This run uses the ASAP7 PDK with modified .lib files. The gates' delay, capacitance and power values were changed, so the results differ from those of the original ASAP7. The other PDK files (.lef, .gds, wire RC) are unchanged.

$ cat src/rtl/mips_ctrl_pkg.sv
// Shared opcode/funct constants, ALU/size codes and the control-bundle type
// for the MIPS main decoder.
package mips_ctrl_pkg;

  localparam logic [5:0] OP_RTYPE = 6'b000000;
  localparam logic [5:0] OP_J     = 6'b000010;
  localparam logic [5:0] OP_JAL   = 6'b000011;
  localparam logic [5:0] OP_BEQ   = 6'b000100;
  localparam logic [5:0] OP_ADDI  = 6'b001000;
  localparam logic [5:0] OP_LUI   = 6'b001111;
  localparam logic [5:0] OP_LB    = 6'b100000;
  localparam logic [5:0] OP_LH    = 6'b100001;
  localparam logic [5:0] OP_LW    = 6'b100011;
  localparam logic [5:0] OP_LBU   = 6'b100100;
  localparam logic [5:0] OP_LHU   = 6'b100101;
  localparam logic [5:0] OP_SB    = 6'b101000;
  localparam logic [5:0] OP_SH    = 6'b101001;
  localparam logic [5:0] OP_SW    = 6'b101011;

  localparam logic [5:0] FUNCT_JR = 6'b001000;

  localparam logic [1:0] ALUOP_ADD   = 2'b00;
  localparam logic [1:0] ALUOP_SUB   = 2'b01;
  localparam logic [1:0] ALUOP_FUNCT = 2'b10;

  localparam logic [1:0] SIZE_WORD = 2'b00;
  localparam logic [1:0] SIZE_HALF = 2'b01;
  localparam logic [1:0] SIZE_BYTE = 2'b10;

  typedef struct packed {
    logic       memread;
    logic       memtoreg;
    logic       memwrite;
    logic       regwrite;
    logic [1:0] store_control;
    logic       extend;
    logic       lui_control;
    logic [1:0] load_control;
    logic       regdest;
    logic       branch;
    logic       alusrc;
    logic [1:0] aluop;
    logic       jump;
    logic       jal;
    logic       jr;
  } ctrl_bundle_t;

  localparam ctrl_bundle_t CTRL_NOP = '{
    memread: 1'b0, memtoreg: 1'b0, memwrite: 1'b0, regwrite: 1'b0,
    store_control: SIZE_WORD, extend: 1'b0, lui_control: 1'b0,
    load_control: SIZE_WORD, regdest: 1'b0, branch: 1'b0, alusrc: 1'b0,
    aluop: ALUOP_ADD, jump: 1'b0, jal: 1'b0, jr: 1'b0
  };

endpackage

$ cat src/rtl/ctrl_decode.sv
// Pure combinational opcode/funct -> control-bundle decoder.
// With CU_ILLEGAL_OP_EN defined it also flags undefined opcodes.
module ctrl_decode
  import mips_ctrl_pkg::*;
(
  input  logic [5:0]   opcode,
  input  logic [5:0]   funct,
`ifdef CU_ILLEGAL_OP_EN
  output logic         illegal_op,
`endif
  output ctrl_bundle_t ctrl
);

  logic illegal_s;

  // Main decode table; anything not matched falls through to the all-zero NOP
  always_comb begin
    ctrl      = CTRL_NOP;
    illegal_s = 1'b0;
    case (opcode)
      OP_LW, OP_LH, OP_LHU, OP_LB, OP_LBU: begin
        ctrl.regwrite = 1'b1;
        ctrl.memread  = 1'b1;
        ctrl.memtoreg = 1'b1;
        ctrl.alusrc   = 1'b1;
        ctrl.aluop    = ALUOP_ADD;
        ctrl.extend   = (opcode == OP_LW) || (opcode == OP_LH) || (opcode == OP_LB);
        case (opcode)
          OP_LH, OP_LHU: ctrl.load_control = SIZE_HALF;
          OP_LB, OP_LBU: ctrl.load_control = SIZE_BYTE;
          default:       ctrl.load_control = SIZE_WORD;
        endcase
      end
      OP_SW, OP_SH, OP_SB: begin
        ctrl.memwrite = 1'b1;
        ctrl.alusrc   = 1'b1;
        ctrl.extend   = 1'b1;
        ctrl.aluop    = ALUOP_ADD;
        case (opcode)
          OP_SH:   ctrl.store_control = SIZE_HALF;
          OP_SB:   ctrl.store_control = SIZE_BYTE;
          default: ctrl.store_control = SIZE_WORD;
        endcase
      end
      OP_LUI: begin
        ctrl.regwrite    = 1'b1;
        ctrl.alusrc      = 1'b1;
        ctrl.lui_control = 1'b1;
        ctrl.aluop       = ALUOP_ADD;
      end
      OP_ADDI: begin
        ctrl.regwrite = 1'b1;
        ctrl.alusrc   = 1'b1;
        ctrl.extend   = 1'b1;
        ctrl.aluop    = ALUOP_ADD;
      end
      OP_BEQ: begin
        ctrl.branch = 1'b1;
        ctrl.extend = 1'b1;
        ctrl.aluop  = ALUOP_SUB;
      end
      OP_J: begin
        ctrl.jump = 1'b1;
      end
      OP_JAL: begin
        ctrl.jump     = 1'b1;
        ctrl.jal      = 1'b1;
        ctrl.regwrite = 1'b1;
      end
      OP_RTYPE: begin
        ctrl.aluop = ALUOP_FUNCT;
        // jr must not write the regfile even though it is an R-type
        if (funct == FUNCT_JR) begin
          ctrl.jr = 1'b1;
        end else begin
          ctrl.regwrite = 1'b1;
          ctrl.regdest  = 1'b1;
        end
      end
      default: begin
        illegal_s = 1'b1;
      end
    endcase
  end

`ifdef CU_ILLEGAL_OP_EN
  assign illegal_op = illegal_s;
`else
  logic unused_s;
  assign unused_s = illegal_s;
`endif

endmodule

$ cat src/rtl/control_unit.sv
// MIPS main control unit: registered decode of opcode/funct with async reset
// and stall hold. Optional illegal_op output under CU_ILLEGAL_OP_EN.
module control_unit
  import mips_ctrl_pkg::*;
(
  input  logic       clk,
  input  logic       reset,
  input  logic       stall,
  input  logic [5:0] opcode,
  input  logic [5:0] funct,
  output logic       memread,
  output logic       memtoreg,
  output logic       memwrite,
  output logic       regwrite,
  output logic [1:0] store_control,
  output logic       extend,
  output logic       lui_control,
  output logic [1:0] load_control,
  output logic       regdest,
  output logic       branch,
  output logic       alusrc,
  output logic [1:0] aluop,
  output logic       jumpControl,
  output logic       jalControl,
`ifdef CU_ILLEGAL_OP_EN
  output logic       illegal_op,
`endif
  output logic       jrControl
);

  ctrl_bundle_t dec_s;
  ctrl_bundle_t ctrl_d, ctrl_q;

`ifdef CU_ILLEGAL_OP_EN
  logic dec_illegal_s;
  logic illegal_d, illegal_q;
`endif

  ctrl_decode u_decode (
    .opcode     (opcode),
    .funct      (funct),
`ifdef CU_ILLEGAL_OP_EN
    .illegal_op (dec_illegal_s),
`endif
    .ctrl       (dec_s)
  );

  // Next-state: load fresh decode unless stalled
  always_comb begin
    ctrl_d = ctrl_q;
`ifdef CU_ILLEGAL_OP_EN
    illegal_d = illegal_q;
`endif
    if (stall) begin
      ctrl_d = ctrl_q;
`ifdef CU_ILLEGAL_OP_EN
      illegal_d = illegal_q;
`endif
    end else begin
      ctrl_d = dec_s;
`ifdef CU_ILLEGAL_OP_EN
      illegal_d = dec_illegal_s;
`endif
    end
  end

  // Output bundle register, cleared asynchronously
  always_ff @(posedge clk or posedge reset) begin
    if (reset) begin
      ctrl_q <= CTRL_NOP;
`ifdef CU_ILLEGAL_OP_EN
      illegal_q <= 1'b0;
`endif
    end else begin
      ctrl_q <= ctrl_d;
`ifdef CU_ILLEGAL_OP_EN
      illegal_q <= illegal_d;
`endif
    end
  end

  assign memread       = ctrl_q.memread;
  assign memtoreg      = ctrl_q.memtoreg;
  assign memwrite      = ctrl_q.memwrite;
  assign regwrite      = ctrl_q.regwrite;
  assign store_control = ctrl_q.store_control;
  assign extend        = ctrl_q.extend;
  assign lui_control   = ctrl_q.lui_control;
  assign load_control  = ctrl_q.load_control;
  assign regdest       = ctrl_q.regdest;
  assign branch        = ctrl_q.branch;
  assign alusrc        = ctrl_q.alusrc;
  assign aluop         = ctrl_q.aluop;
  assign jumpControl   = ctrl_q.jump;
  assign jalControl    = ctrl_q.jal;
  assign jrControl     = ctrl_q.jr;
`ifdef CU_ILLEGAL_OP_EN
  assign illegal_op    = illegal_q;
`endif

endmodule

$ cat config.mk
export PLATFORM = asap7
export DESIGN_NAME = control_unit
export DESIGN_NICKNAME = d
export VERILOG_FILES = /design/src/rtl/mips_ctrl_pkg.sv /design/src/rtl/ctrl_decode.sv /design/src/rtl/control_unit.sv
export SDC_FILE = /design/constraint.sdc
export NUM_CORES = 1
export LEC_CHECK = 0
export BUFFER_PORTS_ARGS = -buffer_cell BUFx2_ASAP7_75t_R
export CORE_UTILIZATION = 54
export CORNER = TC
export DETAILED_ROUTE_END_ITERATION = 10
export PLACE_DENSITY = 0.82
export SETUP_SLACK_MARGIN = 50.0
export SLEW_MARGIN = 0
export SYNTH_ARGS = -nofsm -noshare
export SYNTH_HDL_FRONTEND = slang
export SYNTH_SLANG_ARGS = --single-unit
export TC_NLDM_LIB_FILES = /design/modified/asap7sc7p5t_AO_RVT_TT_nldm_211120.lib /design/modified/asap7sc7p5t_INVBUF_RVT_TT_nldm_220122.lib /design/modified/asap7sc7p5t_OA_RVT_TT_nldm_211120.lib /design/modified/asap7sc7p5t_SIMPLE_RVT_TT_nldm_211120.lib /design/modified/asap7sc7p5t_SEQ_RVT_TT_nldm_220123.lib
$ cat constraint.sdc
# times in ps, capacitances in fF
create_clock -name clk -period 330 [get_ports clk]
set_input_delay 99 -clock clk [delete_from_list [all_inputs] [get_ports clk]]
set_output_delay 99 -clock clk [all_outputs]
set_load 0.5 [all_outputs]
$ cat asap7_excerpts/config.mk
# From asap7/config.mk (excerpt)
# A value set with ?= is a default, which the design's own settings replace.
export DONT_USE_CELLS          = *x1p*_ASAP7* *xp*_ASAP7*
export DONT_USE_CELLS          += SDF* ICG*
export MIN_ROUTING_LAYER       ?= M2
export MIN_CLK_ROUTING_LAYER   ?= M4
export MAX_ROUTING_LAYER       ?= M7
$ cat asap7_excerpts/tech.lef
# From asap7/lef/asap7_tech_1x_201209.lef (excerpt)
LAYER M1
  TYPE ROUTING ;
  DIRECTION VERTICAL ;
  PITCH 0.036 ;
  WIDTH 0.018 ;
END M1
LAYER M2
  TYPE ROUTING ;
  DIRECTION HORIZONTAL ;
  WIDTH 0.018 ;
  PITCH 0.045 0.036 ;
END M2
LAYER M3
  TYPE ROUTING ;
  DIRECTION VERTICAL ;
  PITCH 0.036 ;
  WIDTH 0.018 ;
END M3
LAYER M4
  TYPE ROUTING ;
  DIRECTION HORIZONTAL ;
  PITCH 0.048 ;
  WIDTH 0.024 ;
END M4
LAYER M5
  TYPE ROUTING ;
  DIRECTION VERTICAL ;
  PITCH 0.048 ;
  WIDTH 0.024 ;
END M5
LAYER M6
  TYPE ROUTING ;
  DIRECTION HORIZONTAL ;
  PITCH 0.064 ;
  WIDTH 0.032 ;
END M6
LAYER M7
  TYPE ROUTING ;
  DIRECTION VERTICAL ;
  PITCH 0.064 ;
  WIDTH 0.032 ;
  TYPE ROUTING ;
  DIRECTION VERTICAL ;
END M7
# From asap7/lef/asap7sc7p5t_28_R_1x_220121a.lef (excerpt)
SITE asap7sc7p5t
  CLASS CORE ;
  SIZE 0.054 BY 0.270 ;
END asap7sc7p5t
$ cat asap7_excerpts/setRC.tcl
# From asap7/setRC.tcl (excerpt)
# Resistance in kohm and capacitance in fF, per um of wire. Final timing uses extracted values instead.
set_layer_rc -layer M2 -resistance 4.62311E-02 -capacitance 1.84542E-01
set_layer_rc -layer M3 -resistance 3.63251E-02 -capacitance 1.53955E-01
set_layer_rc -layer M4 -resistance 2.03083E-02 -capacitance 1.89434E-01
set_layer_rc -layer M5 -resistance 1.93005E-02 -capacitance 1.71593E-01
set_layer_rc -layer M6 -resistance 1.18619E-02 -capacitance 1.76146E-01
set_layer_rc -layer M7 -resistance 1.25311E-02 -capacitance 1.47030E-01
set_wire_rc -signal -resistance 3.23151E-02 -capacitance 1.73323E-01
set_wire_rc -clock -resistance 5.13971E-02 -capacitance 1.44549E-01
$ cat asap7_excerpts/modified/cells.lib
/* modified .lib (not the original values) */
/* An excerpt, not the whole library; the values are the modified ones that the flow read. It holds,
   for a selection of cell families, the type with the most total area after synthesis of run 1.
   Some cells of the worst setup path after layout of run 1 are included. Delay tables are given for
   some arcs of that path, cut to the rows and columns near its slews and loads. The other tables
   are samples, cut to their first index points. Units and nominal conditions, the same in each
   file, are given once. Everything else is left out. */
/* /design/modified/asap7sc7p5t_AO_RVT_TT_nldm_211120.lib (modified) */
library (asap7sc7p5t_AO_RVT_TT_nldm_211120) {
  delay_model : table_lookup;
  capacitive_load_unit (1,ff);
  leakage_power_unit : "1pW";
  time_unit : "1ps";
  voltage_unit : "1V";
  nom_voltage : 0.7;
  lu_table_template (delay_template_7x7_x1) {
    variable_1 : input_net_transition;
    variable_2 : total_output_net_capacitance;
  }
  cell (AO21x1_ASAP7_75t_R) {
    area : 0.08748;
    leakage_power () {
      value : 112.84;
    }
    pin (Y) {
      direction : output;
      function : "(A1 * A2) + (B)";
      max_capacitance : 46.08;
      timing () {
        related_pin : "A1";
        timing_sense : positive_unate;
        timing_type : combinational;
        cell_rise (delay_template_7x7_x1) {
          index_1 ("5, 10");
          index_2 ("0.72, 1.44");
          values ( \
            "13.7994, 16.5078", \
            "14.7163, 17.4234" \
          );
        }
      }
    }
    pin (A1) {
      direction : input;
      capacitance : 0.405898;
    }
    pin (A2) {
      direction : input;
      capacitance : 0.416115;
    }
    pin (B) {
      direction : input;
      capacitance : 0.416638;
    }
  }
}
/* /design/modified/asap7sc7p5t_INVBUF_RVT_TT_nldm_220122.lib (modified) */
library (asap7sc7p5t_INVBUF_RVT_TT_nldm_211120) {
  lu_table_template (delay_template_7x7_x1) {
    variable_1 : input_net_transition;
    variable_2 : total_output_net_capacitance;
  }
  power_lut_template (power_template_7x7_x1) {
    variable_1 : input_transition_time;
    variable_2 : total_output_net_capacitance;
  }
  cell (BUFx2_ASAP7_75t_R) {
    area : 0.0729;
    leakage_power () {
      value : 90.0412;
    }
    pin (Y) {
      direction : output;
      function : "A";
      max_capacitance : 92.16;
      timing () {
        related_pin : "A";
        timing_sense : positive_unate;
        timing_type : combinational;
        cell_rise (delay_template_7x7_x1) {
          index_1 ("10, 20, 40");
          index_2 ("1.44, 2.88, 5.76");
          values ( \
            "17.2338, 20.2232, 25.8266", \
            "20.209, 23.2187, 28.6969", \
            "25.1425, 28.2464, 33.7818" \
          );
        }
      }
      internal_power () {
        related_pin : "A";
        rise_power (power_template_7x7_x1) {
          index_1 ("5, 10, 20");
          index_2 ("1.44, 2.88, 5.76");
          values ( \
            "0.220717, 0.231272, 0.240803", \
            "0.216088, 0.225767, 0.23656", \
            "0.206452, 0.212631, 0.219561" \
          );
        }
      }
    }
    pin (A) {
      direction : input;
      capacitance : 0.577021;
    }
  }
  cell (INVx1_ASAP7_75t_R) {
    area : 0.04374;
    leakage_power () {
      value : 41.4386;
    }
    pin (Y) {
      direction : output;
      function : "!A";
      max_capacitance : 46.08;
      timing () {
        related_pin : "A";
        timing_sense : negative_unate;
        timing_type : combinational;
        cell_rise (delay_template_7x7_x1) {
          index_1 ("10, 20, 40");
          index_2 ("0.72, 1.44");
          values ( \
            "6.95949, 9.29272", \
            "9.27456, 12.2149", \
            "12.5519, 16.5589" \
          );
        }
      }
      internal_power () {
        related_pin : "A";
        rise_power (power_template_7x7_x1) {
          index_1 ("5, 10, 20");
          index_2 ("0.72, 1.44, 2.88");
          values ( \
            "0.193306, 0.198364, 0.201781", \
            "0.184817, 0.189588, 0.19105", \
            "0.18184, 0.184857, 0.190852" \
          );
        }
      }
    }
    pin (A) {
      direction : input;
      capacitance : 0.638526;
    }
  }
}
/* /design/modified/asap7sc7p5t_OA_RVT_TT_nldm_211120.lib (modified) */
library (asap7sc7p5t_OA_RVT_TT_nldm_211120) {
  lu_table_template (delay_template_7x7_x1) {
    variable_1 : input_net_transition;
    variable_2 : total_output_net_capacitance;
  }
  cell (OAI21x1_ASAP7_75t_R) {
    area : 0.11664;
    leakage_power () {
      value : 77.0468;
    }
    pin (Y) {
      direction : output;
      function : "(!A1 * !A2) + (!B)";
      max_capacitance : 46.08;
      timing () {
        related_pin : "A1";
        timing_sense : negative_unate;
        timing_type : combinational;
        cell_rise (delay_template_7x7_x1) {
          index_1 ("5, 10, 20");
          index_2 ("0.72, 1.44, 2.88");
          values ( \
            "6.19896, 7.90884, 11.3023", \
            "7.10916, 8.8362, 12.2511", \
            "8.99712, 10.8138, 14.2406" \
          );
        }
      }
    }
    pin (A1) {
      direction : input;
      capacitance : 0.823176;
    }
    pin (A2) {
      direction : input;
      capacitance : 0.704848;
    }
    pin (B) {
      direction : input;
      capacitance : 0.925511;
    }
  }
}
/* /design/modified/asap7sc7p5t_SIMPLE_RVT_TT_nldm_211120.lib (modified) */
library (asap7sc7p5t_SIMPLE_RVT_TT_nldm_211120) {
  lu_table_template (delay_template_7x7_x1) {
    variable_1 : input_net_transition;
    variable_2 : total_output_net_capacitance;
  }
  cell (AND2x2_ASAP7_75t_R) {
    area : 0.08748;
    leakage_power () {
      value : 152.782;
    }
    pin (Y) {
      direction : output;
      function : "(A * B)";
      max_capacitance : 92.16;
      timing () {
        related_pin : "A";
        timing_sense : positive_unate;
        timing_type : combinational;
        cell_rise (delay_template_7x7_x1) {
          index_1 ("5, 10, 20");
          index_2 ("1.44, 2.88");
          values ( \
            "15.8935, 18.8242", \
            "16.8842, 19.8061", \
            "18.7724, 21.6893" \
          );
        }
      }
    }
    pin (A) {
      direction : input;
      capacitance : 0.391494;
    }
    pin (B) {
      direction : input;
      capacitance : 0.426321;
    }
  }
  cell (NOR2x1_ASAP7_75t_R) {
    area : 0.08748;
    leakage_power () {
      value : 48.4171;
    }
    pin (Y) {
      direction : output;
      function : "(!A * !B)";
      max_capacitance : 46.08;
      timing () {
        related_pin : "A";
        timing_sense : negative_unate;
        timing_type : combinational;
        cell_rise (delay_template_7x7_x1) {
          index_1 ("5, 10");
          index_2 ("0.72, 1.44");
          values ( \
            "5.60268, 7.29635", \
            "6.51035, 8.2174" \
          );
        }
      }
    }
    pin (A) {
      direction : input;
      capacitance : 1.07146;
    }
    pin (B) {
      direction : input;
      capacitance : 1.08838;
    }
  }
  cell (OR4x1_ASAP7_75t_R) {
    area : 0.10206;
    leakage_power () {
      value : 97.7096;
    }
    pin (Y) {
      direction : output;
      function : "(A) + (B) + (C) + (D)";
      max_capacitance : 46.08;
      timing () {
        related_pin : "A";
        timing_sense : positive_unate;
        timing_type : combinational;
        cell_rise (delay_template_7x7_x1) {
          index_1 ("5, 10");
          index_2 ("0.72, 1.44, 2.88");
          values ( \
            "7.96293, 9.7717, 13.2073", \
            "8.96293, 10.7631, 14.2019" \
          );
        }
      }
    }
    pin (A) {
      direction : input;
      capacitance : 0.560404;
    }
    pin (B) {
      direction : input;
      capacitance : 0.518744;
    }
    pin (C) {
      direction : input;
      capacitance : 0.51491;
    }
    pin (D) {
      direction : input;
      capacitance : 0.533198;
    }
  }
  cell (TIEHIx1_ASAP7_75t_R) {
    area : 0.04374;
    leakage_power () {
      value : 0.657625;
    }
    pin (H) {
      direction : output;
      function : "1";
    }
  }
  cell (XOR2x2_ASAP7_75t_R) {
    area : 0.16038;
    leakage_power () {
      value : 279.975;
    }
    pin (Y) {
      direction : output;
      function : "(A * !B) + (!A * B)";
      max_capacitance : 92.16;
      timing () {
        related_pin : "A";
        timing_sense : positive_unate;
        timing_type : combinational;
        when : "!B";
        cell_rise (delay_template_7x7_x1) {
          index_1 ("5, 10, 20");
          index_2 ("1.44, 2.88");
          values ( \
            "12.3186, 14.4077", \
            "12.9637, 15.0514", \
            "14.1598, 16.2378" \
          );
        }
      }
    }
    pin (A) {
      direction : input;
      capacitance : 0.745878;
    }
    pin (B) {
      direction : input;
      capacitance : 0.787345;
    }
  }
}
/* /design/modified/asap7sc7p5t_SEQ_RVT_TT_nldm_220123.lib (modified) */
library (asap7sc7p5t_SEQ_RVT_TT_nldm_220123) {
  lu_table_template (delay_template_7x7) {
    variable_1 : input_net_transition;
    variable_2 : total_output_net_capacitance;
  }
  power_lut_template (passive_power_template_7x1) {
    variable_1 : input_transition_time;
  }
  cell (DFFASRHQNx1_ASAP7_75t_R) {
    area : 0.37908;
    leakage_power () {
      value : 193.332;
    }
    pin (QN) {
      direction : output;
      function : "IQN";
      max_capacitance : 46.08;
      timing () {
        related_pin : "CLK";
        timing_sense : non_unate;
        timing_type : rising_edge;
        cell_fall (delay_template_7x7) {
          index_1 ("20, 40, 80");
          index_2 ("0.72, 1.44, 2.88");
          values ( \
            "48.2036, 53.1022, 60.7372", \
            "52.9563, 57.8608, 65.4981", \
            "59.8434, 64.7641, 72.4035" \
          );
        }
      }
    }
    pin (CLK) {
      direction : input;
      capacitance : 0.337916;
      internal_power () {
        when : "(!D * !RESETN * !SETN * !QN)";
        rise_power (passive_power_template_7x1) {
          index_1 ("5, 10, 20");
          values ( \
            "0.360469, 0.356546, 0.349958" \
          );
        }
      }
    }
    pin (D) {
      direction : input;
      capacitance : 0.410026;
    }
    pin (RESETN) {
      direction : input;
      capacitance : 0.540047;
    }
    pin (SETN) {
      direction : input;
      capacitance : 0.787999;
    }
    ff (IQN,IQNN) {
      clear : "!SETN";
      clocked_on : "CLK";
      next_state : "!D";
      preset : "!RESETN";
    }
  }
}
# results with the modified .lib
# Word level (Yosys, flattened, before mapping)
# Cells that the tools add are included.
# word_totals
ff_bits	18
input_bits	15
out_inout_bits	18
wordCells	58
# op_classes
eq_ne	14
mux	18
n_reduce_logical	11
# ops
cell	count
== test 6 bit, second input constant	8
== test 6 x 4 -> 1 bit, second input constant	3
== test 6 x 2 -> 1 bit, second input constant	2
one-hot mux 2 bit (2 select lines)	3
two-way mux 1 bit	10
OR reduction 10 bit	1
OR reduction 5 bit	2
OR reduction 8 bit	1
== test 6 x 3 -> 1 bit, second input constant	1
zero test 6 bit	1
two-way mux 2 bit	3
OR reduction 2 bit	3
one-hot mux 1 bit (2 select lines)	2
OR reduction 3 bit	1
logical OR 1 bit	2

# Longest topological paths before layout
# Gate-level depths: netlist of run 1.
# logic_depth
ltp_word	4
ltp_mapped	5
mapped_depth_nobuf	4

# By module
# A second synthesis of run 1 with hierarchy kept.
# hier_totals
hier_cells	153
area_unflattened_um2	18.750
# by_module_without_submodules
mod	n_inst	cells_each	area_each_um2	seq_area_each_um2
control_unit	1	96	13.807	6.823
ctrl_decode	1	57	4.943	0.000

# Worst setup path after synthesis of run 1
# No wires, ideal clock.
# synth_path
path_type	input-to-reg
from	input port opcode[1]
to	register ctrl_q, in the netlist regdest
t_arrival_ps	184.0
t_required_ps	314.7
slack_ps	130.7
cell_stages	5
path_buffers	1
path_cell_list	OR4x1 -> OR4x1 -> NOR2x1 -> AO21x1 -> BUFx3
# synth_via
elab_chain_cells	2
# synth_rtl
element	line_no	text
from (decl)	control_unit.sv:9	input logic [5:0] opcode,
zero test 6 bit	ctrl_decode.sv:20	case (opcode)
two-way mux 1 bit	ctrl_decode.sv:20	
to (signal assigned)	control_unit.sv:75	ctrl_q <= ctrl_d;
to (decl)	control_unit.sv:32	ctrl_bundle_t ctrl_d, ctrl_q;
# No other way between the ends.
# A chain may end at the register's enable or synchronous reset.

# Worst setup path in the final report of run 1
# layout_path
from	register ctrl_q, in the netlist aluop[0]
to	output port aluop[0]
# layout_rtl
element	line_no	text
to (decl)	control_unit.sv:22	output logic [1:0] aluop,
# No word-level cell between the ends.

# Use of the excerpt's cells after synthesis of run 1
# synth_cell_usage
cell_type	count	total_area_um2
DFFASRHQNx1	16	6.065
INVx1	22	0.962
BUFx2	13	0.948
AO21x1	7	0.612
OR4x1	4	0.408
AND2x2	4	0.350
NOR2x1	4	0.350
OAI21x1	3	0.350
XOR2x2	1	0.160
TIEHIx1	1	0.044
types not in the excerpt (10)	21	2.362
all cells	96	12.612

# Slew, load and delay along the final worst setup path of run 1
# Extracted parasitics: loads include the wires, and delays are computed at the effective capacitance, not at the whole load.
# layout_path_start
path_type	reg-to-output
launch_clock_arrival_ps	37.4
# layout_arcs
cell_type	arc	edge_in_out	input_wire_delay_ps	input_slew_ps	load_fF	arc_delay_ps
DFFASRHQNx1	CLK to QN	rise to fall	0.0	21.0	1.56	53.9
INVx1	A to Y	fall to rise	0.1	24.1	1.26	12.3
BUFx2	A to Y	rise to rise	0.1	14.0	0.69	16.8
# layout_path_end
t_arrival_ps	120.7
t_required_ps	231.0
slack_ps	110.3

# results with the modified .lib
==> metrics.md, run 1 <==
| Metric | Value |
|---|---|
| Status | finished, final reports clean |
| Logic pwr share | 0.186 |
| Die area | 46.68 um2 |
| Fraction of layout cells with a size suffix above 1 | 0.3534 |
| Postcts setup bufs | 0 |
| Hold slack | 42.41 ps |
| Largest family of logic cells by synthesized area | simple AND/OR/NAND/NOR gates |
| Via density | 5.497 |
| F_max | 4552 MHz |
| Design Area, Final | 15.86 um2 |
| Critical path launch point type | register |
| Avg Cell Area, Syn | 0.1314 um2 |
| Post-Synthesis Cell Area | 12.61 um2 |
| Crit share post-route | 0.6657 |
| Slew HR | 0.7453 |
| Routed vias | 918 |
| Synth warn | 1 |
| Syn Inst Count | 96 |
| Row cnt | 17 |
| Largest net degree at the start of global routing | 18 |
| RSZ-0062 raised after global routing | false |
| Crit path kind | reg -> out |
| XOR/XNOR Fraction of Synth Area | 0.01272 |
| Total Wirelength | 225 um |
| WP data required | 231 ps |
| DP HPWL | 187 um |
| N_diodes | 0 |
| Unique masters post-synth | 20 |
| DR iter-0 viols | 13 |
| Final Non-Filler Cells | 167 |
| CTS max path bufs | 2 |
| Synth Register Bits | 16 |
| Clock-pin slew on the worst setup and hold paths | 21 ps |
| Die Y | 6.832 um |
| Int Pwr | 0.07423 mW |
| Sw Share | 0.2400 |
| Placed cell areas | 15.56 um2 |
| CTS tree | built |
| ANT nets after route | 0 |
| Die width | 6.832 um |
| Max-slew violation count | 0 |
| Setup Skew | 0 ps |
| WL/cell | 1.347 um |
| Syn-to-layout area delta | 25.78% |
| Final Hold Vio Count | 0 |
| Simple logic cell fraction of the synthesized area | 0.1838 |
| Clock Sinks | 16 |
| Root buf cell | BUFx2 |
| Starting Density | 0.5717 |
| Setup TNS | 0 ps |
| Dpl cells | 163 |
| Sequential share of the synthesized area | 0.4809 |
| H-tree level count | 1 |
| GR Util All Layers | 0.06643 |
| CTS Hold Bufs | 0 |
| Psw | 0.02344 mW |
| Global placer's final weighted congestion | 0.4771 |
| Clock Latency Late Sink | 37 ps |
| Max_cap viols | 0 |
| Power share of the sequential group | 0.491 |
| Maximum VDD drop | 2530 uV |
| Minimum clock period | 219.7 ps |
| Gr ovfl total | 0 |
| CP Max Fanout | 2 |
| HP Class | reg -> reg |
| Critical path endpoint category | primary output |
| Worst Setup Slack post-DPL | 107.8 ps |
| Final worst setup slack | 110.3 ps |
| Complex-gate fraction of the synthesized area | 0.1538 |
| Num CTS Buffers | 3 |
| Leakage power | 8.825 nW |
| Worst Max-Slew Pin Slew | 81.50 ps |
| DR DRC count | 0 |
| Setup-failing EPs final | 0 |
| Arrival time at the worst endpoint | 121 ps |
| Pwr dens | 6157 nW/um2 |
| Area of the core | 22.06 um2 |
| Post-CTS sizing | 0 |
| First-pass GRT wire length | 379 um |
| Clk network pwr share | 0.323 |
| Number of global-route vias before repair | 985 |
| Drt pass-1 iters | 2 |
| Post-synthesis adder-cell area fraction | 0 |
| I/O Pins | 33 |
| Nets | 149 |
| Port Buffers | 32 |
==> cell usage after synthesis <==
cell         count  area [um2]
OR2x4            1      0.1166
BUFx2           13      0.9477
DFFASRHQNx1     16       6.065
AND4x2           1      0.1166
NOR2x1           4      0.3499
AO22x1           3      0.3937
INVx4            1     0.08748
NOR3x1           1      0.1604
AND3x1           4      0.3499
BUFx3            1     0.08748
AND5x1           1      0.1166
AND2x2           4      0.3499
XOR2x2           1      0.1604
INVx1           22      0.9623
OR4x1            4      0.4082
TIEHIx1          1     0.04374
AO21x1           7      0.6124
OR4x2            3      0.3499
OAI21x1          3      0.3499
AO32x1           5      0.5832
==> worst max-delay path, cell delays in order, from the launching register on <==
cell and delay (ps):
DFFASRHQNx1 54, INVx1 12, BUFx2 17
==> path summary, 6_finish.rpt <==
kind,from,to,slack [ps],cells after the start
setup / recovery,aluop[0],aluop[0],110,2
hold / removal,aluop[0],aluop[0],42,1
setup reg to reg,regwrite,regwrite,230,3
hold reg to reg,aluop[0],aluop[0],42,1
max in group asynchronous,reset,load_control[1],231,2
min in group asynchronous,reset,memtoreg,79,2
==> metrics by stage <==
| stage | utilization | power, mW |
|---|---|---|
| floorplan | - | 0.06048 |
| global placement | 0.7052 | 0.06720 |
| detailed placement | 0.7052 | 0.06740 |
| CTS | 0.7191 | 0.09834 |
| global route | 0.7191 | 0.1012 |
| finish | 0.7191 | 0.09767 |
==> power by group through the flow <==
stage / clock, mW / combinational [mW] / sequential [mW]
global route: 0.0340 / 0.0193 / 0.0479
global placement: 0 / 0.0179 / 0.0493
finish: 0.0316 / 0.0182 / 0.0479
CTS: 0.0322 / 0.0182 / 0.0479
floorplan: 0 / 0.0113 / 0.0492
detailed placement: 0 / 0.0181 / 0.0493
==> layout by cell type, fill, tap and decap left out <==
master,instances
OR4x2,3
AND4x2,1
AND2x2,4
NOR2x1,4
INVx1,22
BUFx3,1
OAI21x1,3
AO32x1,5
OR4x1,4
DFFASRHQNx1,16
AO21x1,7
INVx4,1
XOR2x2,1
TIEHIx1,16
OR2x4,1
AND3x1,4
NOR3x1,1
AND5x1,1
AO22x1,3
BUFx2,35
==> per-layer routing <==
metal / routed length (um) / GRT usage
M7: 0 / 0
M3: 104 / 0.1357
M5: 20 / 0.04098
M2: 71 / 0.1157
M6: 0 / 0
M4: 29 / 0.03527
==> kinds of logic (layout without fill, tap and decap cells) <==
family / Yosys count / in the layout
flops: 16 / 16
compound gates: 18 / 18
simple gates: 23 / 23
buf+inv: 37 / 59
xor+xnor: 1 / 1
other cells: 1 / 16
==> layout make-up <==
type	instances	area (um2)
inverters	23	1.050
fillers	119	6.197
tie cells	16	0.6998
flip-flops and latches	16	6.065
clock buffers	4	0.3062
multi-input cells	42	4.418
repair buffers	32	2.333
well taps	34	0.9914
Power figures use the tool's default switching activity.
==> run 2, diff against run 1 <==
Settings changed: ABC_AREA set to 1, CORE_UTILIZATION 54 to 47, PLACE_DENSITY 0.82 to 0.73.
Clock period 330 ps to 185 ps, I/O delays scaled along.
# results with the modified .lib
==> run 2 against run 1 <==
  * Combinational power grew to 3.2 times the previous value
  * Flip-flop and latch count is the same
  * Critical path type unchanged
  * Clock skew is the same
  * Power grew 110%
  * Routed wire length grew 22%
  * Setup slack lost 100 ps
  * Highest routed layer unchanged
  * Sequential power grew 100%
  * Critical path depth is the same
  * Die area grew 26%
  * Clock power grew 49%
  * Synthesized area grew 19%
  * Non-clock buffer count grew 14
==> metrics.md, run 2 <==
| Metric | Value |
|---|---|
| CTS Hold Bufs | 0 |
| Clock Latency Late Sink | 37 ps |
| Reg-to-reg slack, setup | 63 ps |
| Int Pwr | 0.1495 mW |
| Row cnt | 20 |
| Max_cap viols | 0 |
| Setup TNS | 0 ps |
| Worst-case reg-to-reg path depth | 6 |
| HP Class | in -> reg |
| Fraction of registers with async set or reset after synthesis | 1.000 |
| WL M2 | 92 um |
| Arrival time at the worst endpoint | 120 ps |
| Logic pwr share | 0.289 |
| Die Y | 7.658 um |
| DR iter-0 viols | 16 |
| Drt pass-1 iters | 2 |
| Leakage power | 10.62 nW |
| Starting Density | 0.4962 |
| Unique masters post-synth | 21 |
| Avg Cell Area, Syn | 0.1297 um2 |
| Syn-to-layout area delta | 32.55% |
| Minimum clock period | 175.1 ps |
| Gr ovfl total | 0 |
| H-tree level count | 1 |
| Share of the synthesized area in the top cell type | 0.4031 |
| Critical path launch point type | register |
| Largest cells by area after synthesis | DFFASRHQNx1, INVx1, NAND2x1 |
| WP data required | 130 ps |
| GR Util All Layers | 0.06217 |
| WL/cell | 1.311 um |
| Fraction of layout cells with a size suffix above 1 | 0.3787 |
| RR Startpoint | regwrite |
| Synth warn | 1 |
| Nets | 186 |
| Commonest non-fill, non-tap cell in the layout | BUFx3 |
| Area of the core | 30.33 um2 |
| CP Max Fanout | 2 |
| WL M4 | 23 um |
| Worst Max-Slew Pin Slew | 84.65 ps |
| Sw Share | 0.2651 |
| M3 routed WL | 143 um |
| First-pass GRT wire length | 474 um |
| Num CTS Buffers | 3 |
| Fillers | 184 |
| Clk network pwr share | 0.231 |
| Root buf cell | BUFx2 |
| Clock Sinks | 16 |
| I/O Pins | 33 |
| Port Buffers | 32 |
| RSZ-0062 raised after global routing | true |
| Worst setup path end | memread |
| Setup-failing EPs final | 0 |
| Post-Synthesis Cell Area | 15.05 um2 |
| Crit share post-route | 0.9464 |
| Pwr dens | 10,200 nW/um2 |
| DR DRC count | 0 |
| Most frequent cells in the layout | BUFx3, INVx1, BUFx2, DFFASRHQNx1, TIEHIx1 |
| Global placer's final weighted congestion | 0.4829 |
| Worst Setup Slack post-DPL | 25.59 ps |
| DP HPWL | 221.4 um |
| Setup Skew | 0 ps |
| Most frequent cell after synthesis | INVx1 |
| Final Hold Vio Count | 0 |
| ANT nets after route | 0 |
| Routed vias | 1,088 |
| Syn Inst Count | 116 |
| Max-slew violation count | 0 |
| Slew HR | 0.7355 |
| Total Wirelength | 274 um |
| Cell taking the most area after synthesis | DFFASRHQNx1 |
| Critical path endpoint category | primary output |
| F_max | 5711 MHz |
| Post-synth top cells | INVx1, DFFASRHQNx1, NAND2x1, NOR2x1, OAI22x1 |
| Reg2reg end | regwrite |
| Final worst setup slack | 9.909 ps |
| Power share of the sequential group | 0.479 |
| Worst setup path startpoint | memtoreg |
| Maximum VDD drop | 6546 uV |
| Die area | 58.65 um2 |
| Synth Register Bits | 16 |
| Largest net degree at the start of global routing | 17 |
| Via density | 5.206 |
| Top_reg_cell synth | DFFASRHQNx1 |
| CTS max path bufs | 2 |
| Crit path kind | reg -> out |
| Psw | 0.05393 mW |
| Number of global-route vias before repair | 1,115 |
| N_diodes | 0 |
| Die width | 7.658 um |
| Sequential share of the synthesized area | 0.4031 |
| Clock-pin slew on the worst setup and hold paths | 21 ps |
| CTS tree | built |
| Status | finished, final reports clean |
-- run 2: cell count changes after synthesis, moves of 5 or more --
| cell | before | now |
|---|---|---|
| NAND3x1 | 0 | 5 |
| BUFx3 | 1 | 6 |
| NOR2x1 | 4 | 10 |
| BUFx2 | 13 | 3 |
| OAI22x1 | 0 | 7 |
| NAND2x1 | 0 | 12 |
| INVx1 | 22 | 29 |
| AO32x1 | 5 | 0 |
-- run 2: worst min-delay path by stage --
stage	start	end	slack, ps	cells past startpoint
after floorplan	jumpControl	jumpControl	41	1
after global placement	jumpControl	jumpControl	43	1
after detailed placement	regdest	regdest	43	1
after CTS	opcode[1]	jumpControl	35	3
after global routing	opcode[1]	jumpControl	34	3
final	opcode[1]	jumpControl	35	3
-- run 2: kinds of logic after synthesis --
group           share of synthesized area
buf+inv                            0.1609
simple gates                       0.2587
compound gates                     0.1744
flops                              0.4031
other cells                      0.002907
-- run 2: through the flow --
step                        util  power, mW  std cells  cell area, um2  hold slack (ps)
after floorplan                -     0.1399        131           15.95            41.47
after global placement    0.6101     0.1510        195           18.50            43.44
after detailed placement  0.6101     0.1517        195           18.50            43.42
after CTS                 0.6486     0.2030        206           19.67            34.99
after global routing      0.6577     0.2104        209           19.95            34.10
final                     0.6577     0.2034        209           19.95            35.41
-- run 2: final cells by class --
class	count	area, um2	area share
Clock buffer	3	0.2187	0.01096
Inverter	31	1.400	0.07018
Multi-Input combinational cell	57	6.576	0.3297
Sequential cell	16	6.065	0.3041
Tap cell	40	1.166	0.05848
Tie cell	16	0.6998	0.03509
Timing Repair Buffer	46	3.820	0.1915
-- run 2: timing repair --
item	4_1_cts	5_1_grt
gates resized for setup	17	1
endpoints found under the setup margin	18	18
setup buffers	8	3
-- run 2: power by group through the flow --
| stage | logic (mW) | registers [mW] | clock network [mW] |
|---|---|---|---|
| final | 0.0588 | 0.0975 | 0.0471 |
| after global routing | 0.0619 | 0.0977 | 0.0508 |
| after CTS | 0.0578 | 0.0976 | 0.0477 |
| after detailed placement | 0.0515 | 0.100 | 0 |
| after global placement | 0.0509 | 0.100 | 0 |
| after floorplan | 0.0401 | 0.0999 | 0 |
-- run 2: per-layer routing --
layer  vias to the layer above  global-route usage  part of all wire
M5                           0             0.02958             0.055
M2                         571              0.1221              0.34
M3                          65              0.1313              0.52
M4                          20             0.02049             0.084
M6                           0                   0                 0
M7                           -                   0                 0
M1                         432                   -                 -
-- run 2: critical path, stage by stage, from the launching register on --
cell and delay, ps:
DFFASRHQNx1 53, INVx1 13, BUFx3 16
